$ cat config.mk
export PLATFORM = ihp-sg13g2
export DESIGN_NAME = sys_debug_ctrl
export DESIGN_NICKNAME = d
export VERILOG_FILES = /design/src/rtl/sys_debug_ctrl.sv
export SDC_FILE = /design/constraint.sdc
export NUM_CORES = 1
export LEC_CHECK = 0
export CAP_MARGIN = 30
export CORE_ASPECT_RATIO = 0.8
export CORE_MARGIN = 25
export CORE_UTILIZATION = 30
export CTS_BUF_LIST = sg13g2_buf_2 sg13g2_buf_4 sg13g2_buf_8
export CTS_CLUSTER_DIAMETER = 50
export DETAILED_ROUTE_END_ITERATION = 7
export DONT_BUFFER_PORTS = 1
export MAX_ROUTING_LAYER = Metal4
export SLEW_MARGIN = 20
export SYNTH_ARGS = -nofsm -noshare
export SYNTH_HDL_FRONTEND = slang
export SYNTH_SLANG_ARGS = --single-unit
$ cat constraint.sdc
create_clock -name SYS_clk -period 4.3 [get_ports SYS_clk]
set_input_delay 0.86 -clock SYS_clk [delete_from_list [all_inputs] [get_ports SYS_clk]]
set_output_delay 0.86 -clock SYS_clk [all_outputs]
set_load 0.02 [all_outputs]
$ cat src/rtl/sys_debug_ctrl.sv
// Run-control and observation block for the single-cycle MIPS system: run/halt/step/load
// sequencing, PC breakpoints, enabled-cycle counting and a paged LED view of internal buses.
module sys_debug_ctrl #(
    parameter int DATA_W  = 32,
    parameter int LED_W   = 27,
    parameter int NUM_SRC = 8,
    parameter int NUM_BP  = 4,
    parameter int STEP_W  = 16,
    localparam int BP_IDX_W = (NUM_BP > 1) ? $clog2(NUM_BP) : 1
) (
    input  logic                      SYS_clk,
    input  logic                      SYS_reset,
    input  logic                      SYS_run,
    input  logic                      SYS_halt,
    input  logic                      SYS_step,
    input  logic                      SYS_load,
    input  logic [STEP_W-1:0]         SYS_step_count,
    input  logic [DATA_W-1:0]         SYS_pc_load,
    input  logic                      bp_wr_en,
    input  logic [BP_IDX_W-1:0]       bp_wr_idx,
    input  logic [DATA_W-1:0]         bp_wr_addr,
    input  logic                      bp_wr_valid,
    input  logic [DATA_W-1:0]         pc_addr,
    input  logic [NUM_SRC*DATA_W-1:0] dbg_src,
    input  logic [7:0]                SYS_output_sel,
    input  logic                      SYS_page,
    output logic                      core_en,
    output logic                      pc_load_en,
    output logic [DATA_W-1:0]         pc_load_val,
    output logic [LED_W-1:0]          SYS_leds,
    output logic                      halted,
    output logic                      bp_hit,
    output logic [BP_IDX_W-1:0]       bp_hit_idx,
    output logic [31:0]               cycle_count
);

    typedef enum logic [1:0] {
        ST_HALT = 2'd0,
        ST_RUN  = 2'd1,
        ST_STEP = 2'd2,
        ST_LOAD = 2'd3
    } state_t;

    state_t              r_state;
    state_t              w_next;
    logic [3:0]          r_cmd_q;
    logic [3:0]          w_cmd_edge;
    logic                r_run_first;
    logic [STEP_W-1:0]   r_step_cnt;
    logic [DATA_W-1:0]   r_bp_addr [NUM_BP];
    logic [NUM_BP-1:0]   r_bp_valid;
    logic                w_bp_match;
    logic [BP_IDX_W-1:0] w_bp_idx;
    logic                w_bp_stop;
    logic [DATA_W-1:0]   w_src_word;
    logic [LED_W-1:0]    w_leds;
    logic                w_enter;

    // Order is {load, halt, step, run}; a command is its level's rising edge
    assign w_cmd_edge = {SYS_load, SYS_halt, SYS_step, SYS_run} & ~r_cmd_q;
    assign w_enter    = (w_next != r_state);

    // Lowest valid matching breakpoint wins, so scan from the top down
    always_comb begin
        w_bp_match = 1'b0;
        w_bp_idx   = {BP_IDX_W{1'b0}};
        for (int k = NUM_BP - 1; k >= 0; k--) begin
            if (r_bp_valid[k] && (r_bp_addr[k] == pc_addr)) begin
                w_bp_match = 1'b1;
                w_bp_idx   = BP_IDX_W'(k);
            end else begin
                w_bp_match = w_bp_match;
            end
        end
    end

    // The first RUN cycle ignores matches so a resume can step off the breakpoint
    assign w_bp_stop = (r_state == ST_RUN) && !r_run_first && w_bp_match;

    // Next-state decode; command priority is load > halt > step > run
    always_comb begin
        w_next = r_state;
        case (r_state)
            ST_HALT: begin
                if (w_cmd_edge[3])      w_next = ST_LOAD;
                else if (w_cmd_edge[2]) w_next = ST_HALT;
                else if (w_cmd_edge[1]) w_next = ST_STEP;
                else if (w_cmd_edge[0]) w_next = ST_RUN;
                else                    w_next = ST_HALT;
            end
            ST_RUN: begin
                if (w_cmd_edge[3])      w_next = ST_LOAD;
                else if (w_cmd_edge[2]) w_next = ST_HALT;
                else if (w_bp_stop)     w_next = ST_HALT;
                else                    w_next = ST_RUN;
            end
            ST_STEP: begin
                if (w_cmd_edge[3])                  w_next = ST_LOAD;
                else if (w_cmd_edge[2])             w_next = ST_HALT;
                else if (r_step_cnt <= STEP_W'(1))  w_next = ST_HALT;
                else                                w_next = ST_STEP;
            end
            ST_LOAD: w_next = ST_HALT;
            default: w_next = ST_HALT;
        endcase
    end

    // Core enable is a combinational decode so a breakpoint blocks the matching instruction
    always_comb begin
        core_en = 1'b0;
        case (r_state)
            ST_RUN:  core_en = !w_bp_stop;
            ST_STEP: core_en = 1'b1;
            default: core_en = 1'b0;
        endcase
    end

    // State register and per-state bookkeeping
    always_ff @(posedge SYS_clk or negedge SYS_reset) begin
        if (!SYS_reset) begin
            r_state     <= ST_HALT;
            r_cmd_q     <= 4'b0000;
            r_run_first <= 1'b0;
            r_step_cnt  <= {STEP_W{1'b0}};
            halted      <= 1'b1;
            pc_load_en  <= 1'b0;
            pc_load_val <= {DATA_W{1'b0}};
        end else begin
            r_state     <= w_next;
            r_cmd_q     <= {SYS_load, SYS_halt, SYS_step, SYS_run};
            r_run_first <= w_enter && (w_next == ST_RUN);
            halted      <= (w_next == ST_HALT);
            pc_load_en  <= (w_next == ST_LOAD);
            if (w_enter && (w_next == ST_STEP)) begin
                r_step_cnt <= (SYS_step_count == {STEP_W{1'b0}}) ? STEP_W'(1) : SYS_step_count;
            end else if ((r_state == ST_STEP) && (w_next == ST_STEP)) begin
                r_step_cnt <= r_step_cnt - STEP_W'(1);
            end else begin
                r_step_cnt <= {STEP_W{1'b0}};
            end
            if (w_enter && (w_next == ST_LOAD)) begin
                pc_load_val <= SYS_pc_load;
            end else begin
                pc_load_val <= pc_load_val;
            end
        end
    end

    // Breakpoint table, stop status and the enabled-cycle counter
    always_ff @(posedge SYS_clk or negedge SYS_reset) begin
        if (!SYS_reset) begin
            for (int k = 0; k < NUM_BP; k++) begin
                r_bp_addr[k] <= {DATA_W{1'b0}};
            end
            r_bp_valid  <= {NUM_BP{1'b0}};
            bp_hit      <= 1'b0;
            bp_hit_idx  <= {BP_IDX_W{1'b0}};
            cycle_count <= 32'd0;
        end else begin
            if (bp_wr_en) begin
                r_bp_addr[bp_wr_idx]  <= bp_wr_addr;
                r_bp_valid[bp_wr_idx] <= bp_wr_valid;
            end else begin
                r_bp_valid <= r_bp_valid;
            end
            if (w_enter && (w_next != ST_HALT)) begin
                bp_hit <= 1'b0;
            end else if (w_bp_stop) begin
                bp_hit     <= 1'b1;
                bp_hit_idx <= w_bp_idx;
            end else begin
                bp_hit <= bp_hit;
            end
            if (w_enter && (w_next == ST_LOAD)) begin
                cycle_count <= 32'd0;
            end else if (core_en) begin
                cycle_count <= cycle_count + 32'd1;
            end else begin
                cycle_count <= cycle_count;
            end
        end
    end

    // Display word: a paged source window, or the status word for out-of-range indices
    always_comb begin
        w_src_word = {DATA_W{1'b0}};
        for (int k = 0; k < NUM_SRC; k++) begin
            w_src_word = (SYS_output_sel == 8'(k)) ? dbg_src[k*DATA_W +: DATA_W] : w_src_word;
        end
        if (SYS_output_sel < 8'(NUM_SRC)) begin
            if (SYS_page) begin
                w_leds = LED_W'(w_src_word[DATA_W-1:LED_W]);
            end else begin
                w_leds = w_src_word[LED_W-1:0];
            end
        end else begin
            w_leds = LED_W'({bp_hit_idx, bp_hit, r_state});
        end
    end

    // LED bank register
    always_ff @(posedge SYS_clk or negedge SYS_reset) begin
        if (!SYS_reset) begin
            SYS_leds <= {LED_W{1'b0}};
        end else begin
            SYS_leds <= w_leds;
        end
    end

endmodule
==> metrics.txt, run 1 <==
status completed; Max-Cap Viols 0; IO Port Bufs 0; max-slew violation count 0; initial cell density of the core 30.6%; Antenna Nets Post-Route 0; Slew @ Worst Pin 0.969 ns; Final min period 3.13 ns; final worst slack 1.17 ns; nets 1,723; max-fanout violation count 0; Routed WL 84,300 microns; Clock Latency Late Sink 0.32 ns; Yosys warning total 1; vias per cell 8.33; DRC errors left 0; setup bufs post-CTS 0; Hold Path Sink r_bp_addr[34]; Starting DRT DRC Count 1,088; Area Growth Syn to Fin 5.16%; Mapped Area 24,900 sq um; wire per inst 61.8 microns; GRT Residual Overflow 0; gr usage total 12.7%; global-route wire length before repair 112,000 microns; Sink Count 251; htree depth 3; max incr delay on CP 0.30 ns; unrepaired setup endpoints after global routing no; DRT Pass-1 Iters 7; critical path, cell by cell xor2_1 -> nor4_1 -> nand3_1 -> nor4_1 -> nor4_2 -> o21ai_1 -> nand2_1; Crit Path Category in -> out; Pwr Density 260 nW/um^2; overall power 6800 uW; Slew HR 61.3%; cell depth of the worst hold path 1; Yosys reg bits 251; Avg Cell Area, Syn 19.1 sq um; Peak Freq 320 MHz; Antenna Cells 0; die area 115,000 sq um; r2r startpoint cycle_count[1]; Core ar. 81,400 sq um; final cell count without fillers 1,363; Worst Path Required 3.44 ns; sequential area share after synthesis 49.4%; Worst setup EP type primary output; most frequent cells in the layout dfrbpq_1 (251), mux2_1 (200), a22oi_1 (120), xor2_1 (92), buf_1 (80); CP startpoint kind primary input; Hold Buf Count CTS 0; clk root buf buf_8; post-DP HPWL 70,800 microns; post_cts resized 0; Setup Total Neg Slack 0 ns; main flop type after synthesis dfrbpq_1; cells after synthesis 1,302; FF-to-FF setup slack 2.03 ns; vias in the first global route 11,300; Syn Nets 1,689; # Taps 0; # rows 67; worst-path fanout max 4; routed vias 11,400; most used cell, CP nor4_1; worst slack, placed 1.22 ns; Netlist cell types 35; IO Pins 484; crit share post-route 72.8%; WP data arrival 2.27 ns; Clock Tree Buf Depth 3; worst reg2reg path depth 10; largest net degree at the start of global routing 252; worst hold start r_bp_addr[34]; skew final 0.0179 ns; CTS tree built; commonest non-fill, non-tap cell in the layout dfrbpq_1; initial antenna violation count 2; # setup viols final 0; VDD IR max 3.86 mV; placer's final routability congestion estimate 0.940; Post-Place Cells 1,280; die height 308 microns; Hold Vio Cnt, Final 0; Hold Crit Class reg -> reg; TritonCTS buffer count 54; fraction of layout cells with a size suffix above 1 7.56%; DIE WIDTH 372 microns; Reg2Reg Capture Point cycle_count[24]; leak pwr 3.60 uW; CTS clk-pin slew, worst paths 0.03 ns; slowest cell on the critical path nor4_1
## stage by stage
step	util, %	hold WS, ns	area [sq um]
floorplan	-	0.307	24900
global placement	30.1	0.319	24500
detailed placement	30.1	0.321	24500
CTS	32.2	0.329	26200
global route	32.2	0.344	26200
finish	32.2	0.328	26200
## area by class of cell
type	count	area, sq um
clock buffer	61	1440
inverter	28	152
clock inverter	22	230
timing repair buffer	81	590
sequential	251	12300
fill	5171	55300
multi-input combinational	920	11500
## how the worst max path moves through the flow
stage	depth (start not counted)	start	to
after floorplan	10	pc_addr[12]	core_en
after global placement	7	pc_addr[19]	core_en
after detailed placement	7	pc_addr[19]	core_en
after CTS	7	pc_addr[19]	core_en
after global routing	7	pc_addr[19]	core_en
final	7	pc_addr[19]	core_en
## registers in the layout, indices dropped and copies added, names as in the netlist
signal	count
pc_load_en	1
r_step_cnt	16
r_cmd_q	4
cycle_count	32
r_bp_valid	4
pc_load_val	32
r_bp_addr	128
r_run_first	1
SYS_leds	27
halted	1
bp_hit	1
r_state	2
bp_hit_idx	2
## cell usage after synthesis (4+ instances only)
master	count	area, sq um
a21o_1	16	203
a21oi_1	34	308
a221oi_1	4	58.1
a22oi_1	120	1300
and2_1	32	290
and4_1	5	72.6
buf_1	60	435
buf_2	28	254
buf_4	10	145
buf_8	4	94.3
dfrbpq_1	251	12300
inv_1	28	152
mux2_1	200	3630
nand2_1	35	254
nand2b_1	24	218
nand3_1	30	272
nand3b_1	9	114
nand4_1	52	566
nor2_1	65	472
nor2b_1	36	327
nor3_1	22	200
nor3_2	10	163
nor4_1	47	512
nor4_2	7	152
o21ai_1	17	154
or3_1	7	88.9
xnor2_1	44	639
xor2_1	92	1340
## critical path, delay by kind of cell
kind	cells	cell delay, ns
AO/OA/AOI/OAI	1	0.20
AND/OR/NAND/NOR	5	1.10
XOR/XNOR	1	0.12
## routing by layer
metal   routed length [microns]  global-route usage [%]
Metal2                    40400                    21.1
Metal3                    39800                    15.9
Metal4                     4120                   0.208
Metal5                        0                       -
## cells by family (layout without fill, tap and decap cells)
logic type             Yosys count  count (layout)  synth area share [%]
AND/OR/NAND/NOR                389             389                  15.2
multiplexers                   200             200                  14.6
buffers and inverters          131             192                  4.52
AO/OA/AOI/OAI                  195             195                  8.37
flip-flops                     251             251                  49.4
XOR/XNOR                       136             136                  7.93
## report_power, final
part           internal (uW)  switching (uW)
logic                    476             457
clock network           1090             752
registers               3680             343
Note: power is estimated with default switching activity, not from simulation.
==> run 2, diff against run 1 <==
Clock period 4.3 ns to 3 ns, I/O delays scaled along.
==> metrics.txt, run 2 (synthesized netlist as in run 1, its figures left out) <==
status completed; max incr delay on CP 0.29 ns; Int Pwr 7500 uW; # Taps 0; Core ar. 81,400 sq um; Antenna Nets Post-Route 0; unrepaired setup endpoints after global routing no; Metal2 WL 40,600 microns; fraction of layout cells with a size suffix above 1 7.80%; die height 308 microns; Area Growth Syn to Fin 5.43%; crit share post-route 87.3%; worst-path fanout max 5; IO Port Bufs 0; crit path buf inv count 0; slowest cell on the critical path nor4_1; placer's final routability congestion estimate 0.974; skew final 0.0101 ns; CTS tree built; Top Metal Used Metal4; post_cts resized 0; max-fanout violation count 0; Clock Tree Buf Depth 3; delay-heaviest family, CP simple AND/OR/NAND/NOR gates; DRT Pass-1 Iters 6; most used cell, CP nor4_1; Hold Vio Cnt, Final 0; most frequent cells in the layout dfrbpq_1 (251), mux2_1 (200), a22oi_1 (120), xor2_1 (92), buf_1 (83); # fillers 5,209; initial cell density of the core 30.6%; max reg flops 128; VDD IR max 8.70 mV; Clock Latency Late Sink 0.31 ns; setup bufs post-CTS 0; Setup Total Neg Slack 0 ns; commonest non-fill, non-tap cell in the layout dfrbpq_1; Worst setup EP type primary output; WP data arrival 2.02 ns; GRT Residual Overflow 0; Final Util 32.2%; Peak Freq 382 MHz; Comb pwr share 13.9%; Flop pwr share 59.1%; worst slack, placed 0.384 ns; max-slew violation count 0; Clk network pwr share 27.0%; Top reg by flops r_bp_addr; Starting DRT DRC Count 1,294; wire per inst 62.4 microns; overall power 9770 uW; TritonCTS buffer count 54; Hold Buf Count CTS 0; routed vias 11,300; critical path, cell by cell xor2_1 -> nor4_1 -> nand3_1 -> nor4_1 -> nor4_2 -> o21ai_1 -> nand2_1; top flop regs r_bp_addr: 128 flops, cycle_count: 32 flops, pc_load_val: 32 flops; Slew HR 77.5%; Hold Crit Class in -> reg; Sink Count 251; # rows 67; htree depth 3; largest net degree at the start of global routing 252; sw frac 23.2%; CP startpoint kind primary input; Pwr Density 372 nW/um^2; Psw 2270 uW; Worst Path Required 2.40 ns; vias per cell 8.22; DRC errors left 0; Metal3 WL 40,300 microns; final worst slack 0.380 ns; Routed WL 85,600 microns; gr usage total 12.8%; post-DP HPWL 71,600 microns; clk root buf buf_8; leak pwr 3.59 uW; Metal4 WL 4690 microns; CTS clk-pin slew, worst paths 0.03 ns; initial antenna violation count 1; DIE WIDTH 372 microns; Slew @ Worst Pin 0.563 ns; IO Pins 484; nets 1,729; global-route wire length before repair 112,000 microns; # setup viols final 0; vias in the first global route 11,300; die area 115,000 sq um; Final min period 2.62 ns; Max-Cap Viols 0; Antenna Cells 0; Crit Path Category in -> out
-- run 2: power groups by stage --
stage	registers, uW	logic [uW]	clock network, uW
floorplan	5610	1120	0
CTS	5780	1330	2650
global placement	5820	1290	0
detailed placement	5810	1320	0
finish	5770	1350	2640
global route	5840	1470	2800
-- run 2: worst paths after layout --
check	to	cells after the start	start	slack, ns
min in group asynchronous	r_bp_addr[108]	0	SYS_reset	0.41
min	r_cmd_q[2]	0	SYS_halt	0.32
min reg2reg	r_bp_addr[65]	1	r_bp_addr[65]	0.33
max reg2reg	r_step_cnt[2]	9	r_bp_addr[53]	0.83
max in group asynchronous	SYS_leds[4]	0	SYS_reset	2.25
max	core_en	7	pc_addr[16]	0.38
-- run 2: cell type report --
| cell class | instances | area, sq um | share of cell area [%] |
|---|---|---|---|
| clock inverters | 27 | 296 | 1.13 |
| multi-input cells | 920 | 11500 | 43.7 |
| flip-flops and latches | 251 | 12300 | 46.8 |
| inverters | 28 | 152 | 0.580 |
| repair buffers | 87 | 639 | 2.43 |
| clock buffers | 59 | 1390 | 5.30 |
-- run 2: metrics by stage --
step | instances | cell area, sq um | hold slack, ns
2_1_floorplan | 1302 | 24900 | 0.307
3_3_place_gp | 1286 | 24600 | 0.317
3_5_place_dp | 1286 | 24600 | 0.321
4_1_cts | 1372 | 26300 | 0.276
5_1_grt | 1372 | 26300 | 0.253
6_report | 1372 | 26300 | 0.321
-- run 2: routing by layer --
metal	vias up	GRT usage, %
Metal1	5021	-
Metal2	5586	20.9
Metal3	669	16.0
Metal4	0	0.649
Metal5	-	-
==> run 3, diff against run 2 <==
Settings changed: RECOVER_POWER set to 50.
==> metrics.txt, run 3 (synthesized netlist as in run 1, its figures left out) <==
status completed; Core ar. 81,400 sq um; post-DP HPWL 71,600 microns; Slew HR 76.8%; vias in the first global route 11,300; CTS tree built; IO Pins 484; initial antenna violation count 1; post_cts resized 0; Sink Count 251; DRT Pass-1 Iters 5; Metal4 WL 4520 microns; wire per inst 62.4 microns; worst hold start SYS_halt; worst reg2reg path depth 9; CP startpoint kind primary input; max-fanout violation count 0; Worst Path Required 2.40 ns; Hold Path Sink r_cmd_q[2]; sw frac 23.3%; skew final 0.00983 ns; Area Growth Syn to Fin 5.42%; Hold Buf Count CTS 0; FF-to-FF setup slack 0.83 ns; overall power 9780 uW; # Taps 0; routed vias 11,300; setup bufs post-CTS 0; Metal3 WL 40,400 microns; Comb pwr share 13.9%; largest net degree at the start of global routing 252; most frequent cells in the layout dfrbpq_1 (251), mux2_1 (200), a22oi_1 (120), xor2_1 (92), buf_1 (84); leak pwr 3.59 uW; Flop pwr share 59.1%; Antenna Cells 0; Hold Crit Class in -> reg; nets 1,729; commonest non-fill, non-tap cell in the layout dfrbpq_1; htree depth 3; Starting DRT DRC Count 1,260; Slew @ Worst Pin 0.581 ns; Peak Freq 383 MHz; Int Pwr 7500 uW; Worst setup EP type primary output; Reg2Reg Capture Point r_step_cnt[2]; global-route wire length before repair 112,000 microns; max reg flops 128; clk root buf buf_8; TritonCTS buffer count 54; gr usage total 12.8%; Final min period 2.61 ns; Pwr Density 372 nW/um^2; Metal2 WL 40,800 microns; DIE WIDTH 372 microns; CTS clk-pin slew, worst paths 0.03 ns; Crit Path Category in -> out; Clk network pwr share 27.0%; Clock Latency Late Sink 0.31 ns; max-slew violation count 0; GRT Residual Overflow 0; # rows 67; unrepaired setup endpoints after global routing no; DRC errors left 0; top flop regs r_bp_addr: 128 flops, cycle_count: 32 flops, pc_load_val: 32 flops; die height 308 microns; Hold Vio Cnt, Final 0; VDD IR max 8.71 mV; fraction of layout cells with a size suffix above 1 7.73%; die area 115,000 sq um; Psw 2280 uW; Max-Cap Viols 0; crit share post-route 86.9%; Top reg by flops r_bp_addr; initial cell density of the core 30.6%; Setup Total Neg Slack 0 ns; Routed WL 85,600 microns; # setup viols final 0; r2r startpoint r_bp_addr[112]; IO Port Bufs 0; worst-path fanout max 5; cell depth of the worst hold path 0; vias per cell 8.20; WP data arrival 2.01 ns; placer's final routability congestion estimate 0.974; Antenna Nets Post-Route 0; Clock Tree Buf Depth 3
-- run 3: cell count changes in the layout (fill, tap and decap cells not counted) --
cell,delta
buf_2,-1
buf_1,+1
-- run 3: stage by stage --
| step | instances | setup slack (ns) | utilization [%] | hold slack (ns) | cell area [sq um] |
|---|---|---|---|---|---|
| 6_report | 1372 | 0.392 | 32.2 | 0.320 | 26300 |
| 3_5_place_dp | 1286 | 0.384 | 30.2 | 0.321 | 24600 |
| 5_1_grt | 1372 | 0.212 | 32.2 | 0.253 | 26300 |
| 2_1_floorplan | 1302 | 0.621 | - | 0.307 | 24900 |
| 3_3_place_gp | 1286 | 0.401 | 30.2 | 0.317 | 24600 |
| 4_1_cts | 1372 | 0.371 | 32.2 | 0.276 | 26300 |
-- run 3: worst max-delay path, cell delays in order --
cell and delay (ns):
xor2_1 0.15, nor4_1 0.28, nand3_1 0.14, nor4_1 0.21, nor4_2 0.13, o21ai_1 0.23
nand2_1 0.25
-- run 3: layout make-up --
cell class                 instances  area, sq um
sequential                       251        12300
clock inverter                    27          296
clock buffer                      59         1390
multi-input combinational        920        11500
timing repair buffer              87          637
inverter                          28          152
fill                            5210        55200
-- run 3: how the worst max path moves through the flow --
stage / start / to / slack [ns]
floorplan: pc_addr[12] / core_en / 0.62
global placement: pc_addr[8] / core_en / 0.40
detailed placement: pc_addr[16] / core_en / 0.38
CTS: pc_addr[8] / core_en / 0.37
global route: r_bp_addr[40] / core_en / 0.21
finish: pc_addr[16] / core_en / 0.39
-- run 3: power by group through the flow --
stage | Sequential (uW) | Combinational (uW) | Clock (uW)
2_1_floorplan | 5610 | 1120 | 0
6_report | 5770 | 1360 | 2640
4_1_cts | 5780 | 1330 | 2650
3_5_place_dp | 5810 | 1320 | 0
3_3_place_gp | 5820 | 1290 | 0
5_1_grt | 5840 | 1470 | 2800
-- run 3: routing by layer --
layer   share of wire [%]  up-vias  global-route usage [%]
Metal1                  -     5018                       -
Metal4                5.3        0                   0.649
Metal2                 48     5575                    20.9
Metal5                  0        -                       -
Metal3                 47      657                    16.0
